**src/rtl/sha_msg_pad.sv**
```systemverilog
// sha_msg_pad: byte-stream front end for the SHA-224/256 compression core.
// Packs bytes into 512-bit blocks, applies FIPS 180-4 padding and chains blocks via Enable/Ready.
module sha_msg_pad (
  input  logic         clk,
  input  logic         rst,
  input  logic [7:0]   in_data,
  input  logic         in_valid,
  input  logic         in_last,
  output logic         in_ready,
  input  logic [1:0]   op,
  output logic [511:0] Data,
  output logic [63:0]  Index,
  output logic [1:0]   Operation,
  output logic         Enable,
  input  logic [255:0] Hash,
  input  logic         Ready,
  output logic [255:0] digest,
  output logic         digest_valid
);

  localparam logic [2:0] S_FILL  = 3'd0;
  localparam logic [2:0] S_PAD   = 3'd1;
  localparam logic [2:0] S_ISSUE = 3'd2;
  localparam logic [2:0] S_WAIT  = 3'd3;
  localparam logic [2:0] S_OUT   = 3'd4;

  logic [2:0]   r_state;
  logic [2:0]   w_stateNext;
  logic [511:0] r_buf;
  logic [6:0]   r_cnt;
  logic [63:0]  r_bitlen;
  logic [63:0]  r_blkIdx;
  logic         r_markDone;
  logic         r_final;
  logic         r_ended;
  logic         r_msgStart;
  logic [1:0]   r_op;
  logic [255:0] r_digest;

  logic         w_accept;
  logic         w_readyHit;
  logic [6:0]   w_cntNext;
  logic [8:0]   w_bytePos;
  logic         w_markHere;
  logic         w_lenFits;
  logic [511:0] w_padBuf;

  // Byte k of a block sits big-endian inside word k/4 of the Data bus.
  function automatic int byteLsb(input int k);
    return (k / 4) * 32 + (3 - (k % 4)) * 8;
  endfunction

  assign in_ready     = (r_state == S_FILL);
  assign Enable       = (r_state == S_ISSUE);
  assign digest_valid = (r_state == S_OUT);
  assign Data         = r_buf;
  assign Index        = r_blkIdx;
  assign Operation    = r_op;
  assign digest       = r_digest;

  assign w_accept   = in_valid && in_ready;
  assign w_readyHit = Ready && (r_state == S_WAIT);
  assign w_cntNext  = r_cnt + 7'd1;
  assign w_bytePos  = {r_cnt[5:2], 5'b00000} + {4'b0000, ~r_cnt[1:0], 3'b000};
  assign w_markHere = !r_markDone && !r_cnt[6];
  assign w_lenFits  = r_markDone || (w_markHere && (r_cnt <= 7'd55));

  // Padding applied to the current buffer in one PAD cycle; a full block with no marker yet passes unchanged.
  always_comb begin
    w_padBuf = r_buf;
    if (r_markDone) begin
      for (int k = 0; k < 56; k++) begin
        w_padBuf[byteLsb(k) +: 8] = 8'h00;
      end
    end else if (w_markHere) begin
      for (int k = 0; k < 64; k++) begin
        if (7'(k) == r_cnt) begin
          w_padBuf[byteLsb(k) +: 8] = 8'h80;
        end else if (7'(k) > r_cnt) begin
          w_padBuf[byteLsb(k) +: 8] = 8'h00;
        end
      end
    end
    if (w_lenFits) begin
      for (int j = 0; j < 8; j++) begin
        w_padBuf[byteLsb(56 + j) +: 8] = r_bitlen[63 - 8 * j -: 8];
      end
    end
  end

  always_comb begin
    w_stateNext = r_state;
    case (r_state)
      S_FILL: begin
        if (w_accept) begin
          if (in_last) begin
            w_stateNext = S_PAD;
          end else if (w_cntNext == 7'd64) begin
            w_stateNext = S_ISSUE;
          end
        end
      end
      S_PAD:   w_stateNext = S_ISSUE;
      S_ISSUE: w_stateNext = S_WAIT;
      S_WAIT: begin
        if (Ready) begin
          if (r_final) begin
            w_stateNext = S_OUT;
          end else if (r_ended) begin
            w_stateNext = S_PAD;
          end else begin
            w_stateNext = S_FILL;
          end
        end
      end
      S_OUT:   w_stateNext = S_FILL;
      default: w_stateNext = S_FILL;
    endcase
  end

  always_ff @(posedge clk) begin
    if (!rst) begin
      r_state <= S_FILL;
    end else begin
      r_state <= w_stateNext;
    end
  end

  always_ff @(posedge clk) begin
    if (!rst) begin
      r_buf <= '0;
    end else if (w_accept) begin
      r_buf[w_bytePos +: 8] <= in_data;
    end else if (r_state == S_PAD) begin
      r_buf <= w_padBuf;
    end
  end

  always_ff @(posedge clk) begin
    if (!rst) begin
      r_cnt    <= 7'd0;
      r_bitlen <= 64'd0;
    end else if (w_accept) begin
      r_cnt    <= w_cntNext;
      r_bitlen <= r_bitlen + 64'd8;
    end else if (w_readyHit) begin
      r_cnt <= 7'd0;
    end else if (r_state == S_OUT) begin
      r_bitlen <= 64'd0;
    end
  end

  always_ff @(posedge clk) begin
    if (!rst) begin
      r_blkIdx <= 64'd1;
    end else if (w_readyHit) begin
      r_blkIdx <= r_blkIdx + 64'd1;
    end else if (r_state == S_OUT) begin
      r_blkIdx <= 64'd1;
    end
  end

  // Message-level flags; all return to their idle values once the digest is presented.
  always_ff @(posedge clk) begin
    if (!rst) begin
      r_markDone <= 1'b0;
      r_final    <= 1'b0;
      r_ended    <= 1'b0;
      r_msgStart <= 1'b1;
      r_op       <= 2'd0;
    end else begin
      case (r_state)
        S_FILL: begin
          if (w_accept) begin
            r_msgStart <= 1'b0;
            if (r_msgStart) begin
              r_op <= op;
            end
            if (in_last) begin
              r_ended <= 1'b1;
            end else if (w_cntNext == 7'd64) begin
              r_final <= 1'b0;
            end
          end
        end
        S_PAD: begin
          r_final <= w_lenFits;
          if (w_markHere) begin
            r_markDone <= 1'b1;
          end
        end
        S_OUT: begin
          r_markDone <= 1'b0;
          r_final    <= 1'b0;
          r_ended    <= 1'b0;
          r_msgStart <= 1'b1;
        end
        default: begin
        end
      endcase
    end
  end

  // SHA-224 exposes only the first seven hash words; the last word is cleared.
  always_ff @(posedge clk) begin
    if (!rst) begin
      r_digest <= '0;
    end else if (w_readyHit && r_final) begin
      if (r_op == 2'd0) begin
        r_digest <= {Hash[255:32], 32'h0000_0000};
      end else begin
        r_digest <= Hash;
      end
    end
  end

endmodule

```
**config.mk**
```make
export PLATFORM = ihp-sg13g2
export DESIGN_NAME = sha_msg_pad
export DESIGN_NICKNAME = d
export VERILOG_FILES = /design/src/rtl/sha_msg_pad.sv
export SDC_FILE = /design/constraint.sdc
export NUM_CORES = 2
export LEC_CHECK = 0
export ABC_AREA = 0
export BUFFER_PORTS_ARGS = -buffer_cell sg13g2_buf_2
export CORE_MARGIN = 25
export CORE_UTILIZATION = 40
export DETAILED_ROUTE_END_ITERATION = 7
export GPL_TIMING_DRIVEN = 0
export MAX_ROUTING_LAYER = Metal4
export PLACE_DENSITY = 0.65
export SETUP_SLACK_MARGIN = 0.4
export SYNTH_ARGS = -nofsm -noshare
export SYNTH_HDL_FRONTEND = slang
export SYNTH_SLANG_ARGS = --single-unit
```
**constraint.sdc**
```tcl
create_clock -name clk -period 2 [get_ports clk]
set_input_delay 0.2 -clock clk [delete_from_list [all_inputs] [get_ports clk]]
set_output_delay 0.2 -clock clk [all_outputs]
set_load 0.005 [all_outputs]
```
**After elaboration in Yosys (flattened, before gate mapping)**

Index checks and enable logic that the tools add are counted.
Widths: inputs -> output; s select.

- Add/sub/neg operators: 5
- Order comparisons: 64
- Eq/ne operators: 77
- Shift-type cells: 2
- Mux-type cells: 160
- Bitwise gates (word level): 1
- Reductions and logical operators: 155

Operator list:

| kind | number |
|---|---|
| $mux 512 | 3 |
| $mux 8 | 127 |
| $bwmux 512 | 1 |
| $shift 8x11->512 const A | 1 |
| $shiftx 8x11->512 | 1 |
| $mux 448 | 1 |
| $mux 64 | 7 |
| $reduce_bool 4->1 | 63 |
| $eq 6x7->1 const A | 32 |
| $gt 6x7->1 const A | 32 |
| $reduce_and 3->1 | 59 |
| $eq 5x7->1 const A | 16 |
| $gt 5x7->1 const A | 16 |
| $add 64x1->64 const B | 1 |
| $add 64x4->64 const B | 1 |
| $eq 4x7->1 const A | 8 |
| $gt 4x7->1 const A | 8 |
| $reduce_and 4->1 | 9 |
| $mux 32 | 1 |
| $eq 3x7->1 const A | 4 |
| $gt 3x7->1 const A | 4 |
| $mux 3 | 5 |
| $eq 2x7->1 const A | 2 |
| $gt 2x7->1 const A | 2 |
| other kinds (29) | 60 |

- Register bits after elaboration: 912
- Bits of input ports: 271
- Output and inout bits: 837
- Word-level logic and storage cells: 538

**Depth between registers and ports, before layout**

- Depth after elaboration: 8
- Mapped depth: 14
- Mapped depth without buffers: 7

**Worst setup path after synthesis**

No wires, ideal clock.

- Kind: reg2reg
- From: reg r_cnt[1]
- To: reg r_buf[399], in the netlist Data[399]
- Setup time: 0.124 ns
- Arrival: 1.417 ns
- Required time: 1.876 ns
- Setup slack: 0.459 ns
- Stages on the path, launching flop included: 12
- Buffers on the path: 5
- Period minus slack after synthesis: 1.541 ns
- Path through: dfrbpq_1 -> buf_4 -> nand3b_1 -> buf_4 -> nor3_2 -> mux2_1 -> buf_2 -> buf_8 -> or4_1 -> buf_1 -> a221oi_1 -> nor2_1

- Longest elaborated chain between the ends: 6
- Elaborated cells on any way between the ends: 15
- Those cells by class: add/sub (2); order compare (1); eq/ne (1); shift (2); mux (6); bitwise (1); reduce/logical (2)

RTL lines:

| item | line | RTL |
|---|---|---|
| from (decl) | 30 | `logic [6:0] r_cnt;` |
| from (signal assigned) | 144 | `r_cnt <= w_cntNext;` |
| $not 2->2 / $eq 6x7->1 (equally long branches) | 64, 77 |  |
| $add 9x5->9 / $mux 8 (equally long branches) | 64, 77 |  |
| $neg 9->11 / $mux 512 (equally long branches) | 133, 75 |  |
| $shiftx 8x11->512 (tied with other cells) | 133 | `r_buf[w_bytePos +: 8] <= in_data;` |
| $bwmux 512 / $mux 512 (equally long branches) | 133, 134 |  |
| $mux 512 | 132 | `end else if (w_accept) begin` |
| to (signal, indexed assignment) | 133 |  |
| to (signal assigned) | 135 | `r_buf <= w_padBuf;` |
| to (decl) | 29 | `logic [511:0] r_buf;` |

Several ways; a longest one is shown, not always the timed one. The select of a mux whose other input is x is not followed.
A chain may end at the register's enable or synchronous reset.

**Final worst setup path**

- From: reg r_cnt[4]
- To: reg r_buf[135], in the netlist Data[135]

- Longest elaborated chain between the ends: 6
- Elaborated cells on any way between the ends: 14
- Those cells by class: add/sub (2); order compare (1); eq/ne (1); shift (2); mux (6); reduce/logical (2)

RTL lines:

| item |
|---|
| branches (longest 6 deep; another with $neg 9->11) |

Parallel ways; which one is timed is not known. The select of a mux whose other input is x is not followed.

==> parameters.txt <==
Parameter                              Value

Outcome
  Status ... complete, but fails checks
  Violations in the final reports ... design-rule violations, max-fanout violations, negative setup slack

Clocking
  Root buffer cell ... sg13g2_buf_16
  Clock H-tree levels ... 5
  Clock slew at the register clock pins of the worst setup and hold paths ... 30 ps
  CTS tree ... done
  Longest Clk Path Bufs ... 4
  Clock buffer count from CTS ... 163
  Total clock sinks ... 909
  Clock latency of the later-clocked register in the worst-skew pair ... 450 ps

Hold path
  Hold path cells ... 4
  Hold Path Class ... input pin to flop

Power
  Areal power density over the cells ... 405 mW/mm^2
  Highest ir drop seen on vdd ... 17.0 mV
  Overall Power ... 48.6 mW
  P_leak ... 5960 nW

Timing
  Sum Neg Setup Slack ... -23820 ps
  Worst-case setup margin in the final layout ... -231 ps
  F_max ... 448 MHz
  Setup repair after global routing missed its margin ... yes
  Final-report hold violation count ... 0
  Number of endpoints failing setup at the final stage ... 283
  Actual transition at the worst max-transition pin ... 569 ps
  Tcrit/Tclk final ... 112%
  Number of max-slew violations in the final report ... 0
  Max-fanout violation count ... 1
  Post-Route Skew ... 50.5 ps
  Relative slew margins ... 77.3%
  Final worst path period need ... 2230 ps

Layout
  Share of final-layout standard cells stronger than drive strength 1 ... 27.2%
  Number of fill cells ... 10103
  Synthesis-to-layout area growth ... 49.5%
  Final-stage net count ... 8111

Floorplanning
  Area of the die ... 0.248 mm^2
  Horizontal die dimension ... 498 um
  Die H ... 498 um
  Starting density of the core ... 40.2%
  Total I/O pin count ... 1108
  Tapcell Cnt ... 0
  Total core area ... 0.199 mm^2
  Cell Rows ... 118

Route
  Metal2 Routed Length ... 157000 um
  Initial drt markers ... 5441
  Metal3 layer wire length in the routed design ... 148000 um
  Final antenna-violating net count ... 0
  Post-detailed-routing wire length ... 333000 um
  Count of unresolved DRC violations after routing ... 297
  Metal4 wire length ... 27500 um
  Mean routed wirelength per cell ... 42.4 um
  TritonRoute pass-1 iters ... 8
  Routed vias/inst ... 6.35
  Total via count after detailed routing ... 49835

Synthesis
  Synth Flop Type ... sg13g2_dfrbpq_1
  Top-count cell post-synth ... sg13g2_dfrbpq_1
  Synth area leader ... sg13g2_dfrbpq_1
  Share of Yosys cell area claimed by the top area cell type ... 55.6%
  Number of storage elements in the synthesis netlist ... 909
  Mean instance size in the synthesized netlist ... 16.6 um^2
  Synth warnings ... 1
  Library cells used by synthesis ... 40
  Largest cells by area after synthesis ... sg13g2_dfrbpq_1, sg13g2_nand2_1, sg13g2_a21oi_1
  Post-synthesis instance area ... 0.0801 mm^2
  Number of instances in the synthesized netlist ... 4822
  Share of the yosys chip area belonging to registers ... 55.6%
  Most frequent cells after synthesis ... sg13g2_dfrbpq_1, sg13g2_nand2_1, sg13g2_nor2_1

Place
  Detailed Place HPWL ... 260000 um
  Last weighted congestion value of the routability-driven placer ... 0.867
  Buffers on Ports ... 1097

GRT
  Global routing usage summed across all routing layers ... 22.6%
  Maximum number of pins on one net before global-route repair ... 17
  Final global-route overflow total ... 0
  First-pass GRT wire length ... 446000 um
  Number of antenna violations at the first check in global routing ... 3
  Vias in the first global route ... 46725

Setup path
  Crit. End Element ... flop
  End point of the critical path ... Data[135]
  R2r setup slk ... -230 ps
  Worst setup SP type ... flop
  Worst Reg2Reg Path Length in Cells ... 12
  Worst r2r dst ... Data[135]
  Arr. time, crit path ... 2570 ps
  WP data required ... 2330 ps
  Start-to-end type of the worst setup path ... flop to flop
  Critical Path Start ... r_cnt[4]
  Maximum fanout along the worst path ... 8
  FF-to-FF Start ... r_cnt[4]

Run
  # Max-Cap Violations ... 0
## critical path, cell delays in order, from the launching register on
cell and delay, ps:
sg13g2_dfrbpq_1 170, sg13g2_buf_4 90, sg13g2_buf_4 120, sg13g2_buf_4 120
sg13g2_buf_4 120, sg13g2_buf_8 90, sg13g2_buf_4 130, sg13g2_buf_2 140
sg13g2_buf_8 110, sg13g2_nand2_1 90, sg13g2_a221oi_1 480, sg13g2_buf_4 260
sg13g2_mux2_1 160
## cell type report
cell class | count | area, um^2 | area share, %
repair buffers | 1945 | 22400 | 18.7
tie cells | 909 | 6600 | 5.50
plain buffers | 630 | 7640 | 6.38
clock buffers | 178 | 8050 | 6.72
diodes | 1 | 5.44 | 0.00454
multi-input cells | 3230 | 30300 | 25.2
inverters | 52 | 310 | 0.259
flip-flops and latches | 909 | 44600 | 37.2
## report_power, final
group	total, mW	internal [mW]	switching (mW)
clock network	19.2	12.9	6.24
registers	25.0	24.9	0.0772
logic	4.43	2.05	2.38
## layout by cell type, fill, tap and decap left out, types with 33 or more instances in the layout
cell                  instances
sg13g2_dfrbpq_1             897
sg13g2_o21ai_1              196
sg13g2_and2_1               166
sg13g2_a21o_1                87
sg13g2_dlygate4sd3_1        260
sg13g2_nor2b_1               74
sg13g2_nor2_2                36
sg13g2_buf_8                177
sg13g2_a221oi_1              60
sg13g2_nand4_1               81
sg13g2_mux2_1                60
sg13g2_nand2_1              751
sg13g2_a22oi_1              291
sg13g2_tiehi                909
sg13g2_buf_1                530
sg13g2_a21oi_1              395
sg13g2_nand2b_1             108
sg13g2_nand3_1              186
sg13g2_nor3_1                85
sg13g2_a21oi_2               33
sg13g2_buf_16               247
sg13g2_inv_1                 47
sg13g2_nor2_1               402
sg13g2_buf_4                126
sg13g2_buf_2               1413
## layer usage
layer | vias to the layer above | part of all wire (%) | GRT usage, %
Metal1 | 22254 | - | -
Metal2 | 24198 | 47 | 39.3
Metal3 | 3383 | 45 | 26.6
Metal4 | 0 | 8.3 | 1.08
Metal5 | - | 0 | -
## kinds of logic after synthesis
kind of cell,share of synthesized area (%)
simple gates,21.9
compound gates,13.5
flops,55.6
buf+inv,7.52
mux,1.38
xor+xnor,0.0906
other cells,0.00906
## flip-flops by register name, summed over array words and instances, names as in the netlist
register    count
Index          64
r_ended         1
r_markDone      1
r_cnt           7
digest        256
r_state         3
r_final         1
r_msgStart      1
Data          512
r_bitlen       61
Operation       2
## how the worst min path moves through the flow
| stage | from | endpoint | slack, ps |
|---|---|---|---|
| 2_1_floorplan | r_ended | r_ended | 260 |
| 3_3_place_gp | r_ended | r_ended | 270 |
| 3_5_place_dp | r_ended | r_ended | 280 |
| 4_1_cts | Ready | r_state[1] | 9 |
| 5_1_grt | Ready | r_state[1] | 20 |
| 6_report | Ready | r_state[1] | 60 |
## what timing repair did
item                       4_1_cts  5_1_grt
gates resized for setup        665      359
setup endpoints to repair      904      907
pin swaps                      174       94
setup buffers                  157       88
hold buffers                   260        0
hold endpoints to repair       260        0
## per-stage QoR
stage	util, %	setup WS (ps)	hold slack, ps	cell area (um^2)	std cells
2_1_floorplan	-	459	262	86700	5730
3_3_place_gp	48.5	-658	274	96700	6827
3_5_place_dp	49.8	-1200	280	99200	7170
4_1_cts	58.8	-30.0	9.38	117000	7765
5_1_grt	60.1	-230	15.1	120000	7854
6_report	60.1	-231	55.9	120000	7854
Note: power is estimated with default switching activity, not from simulation.
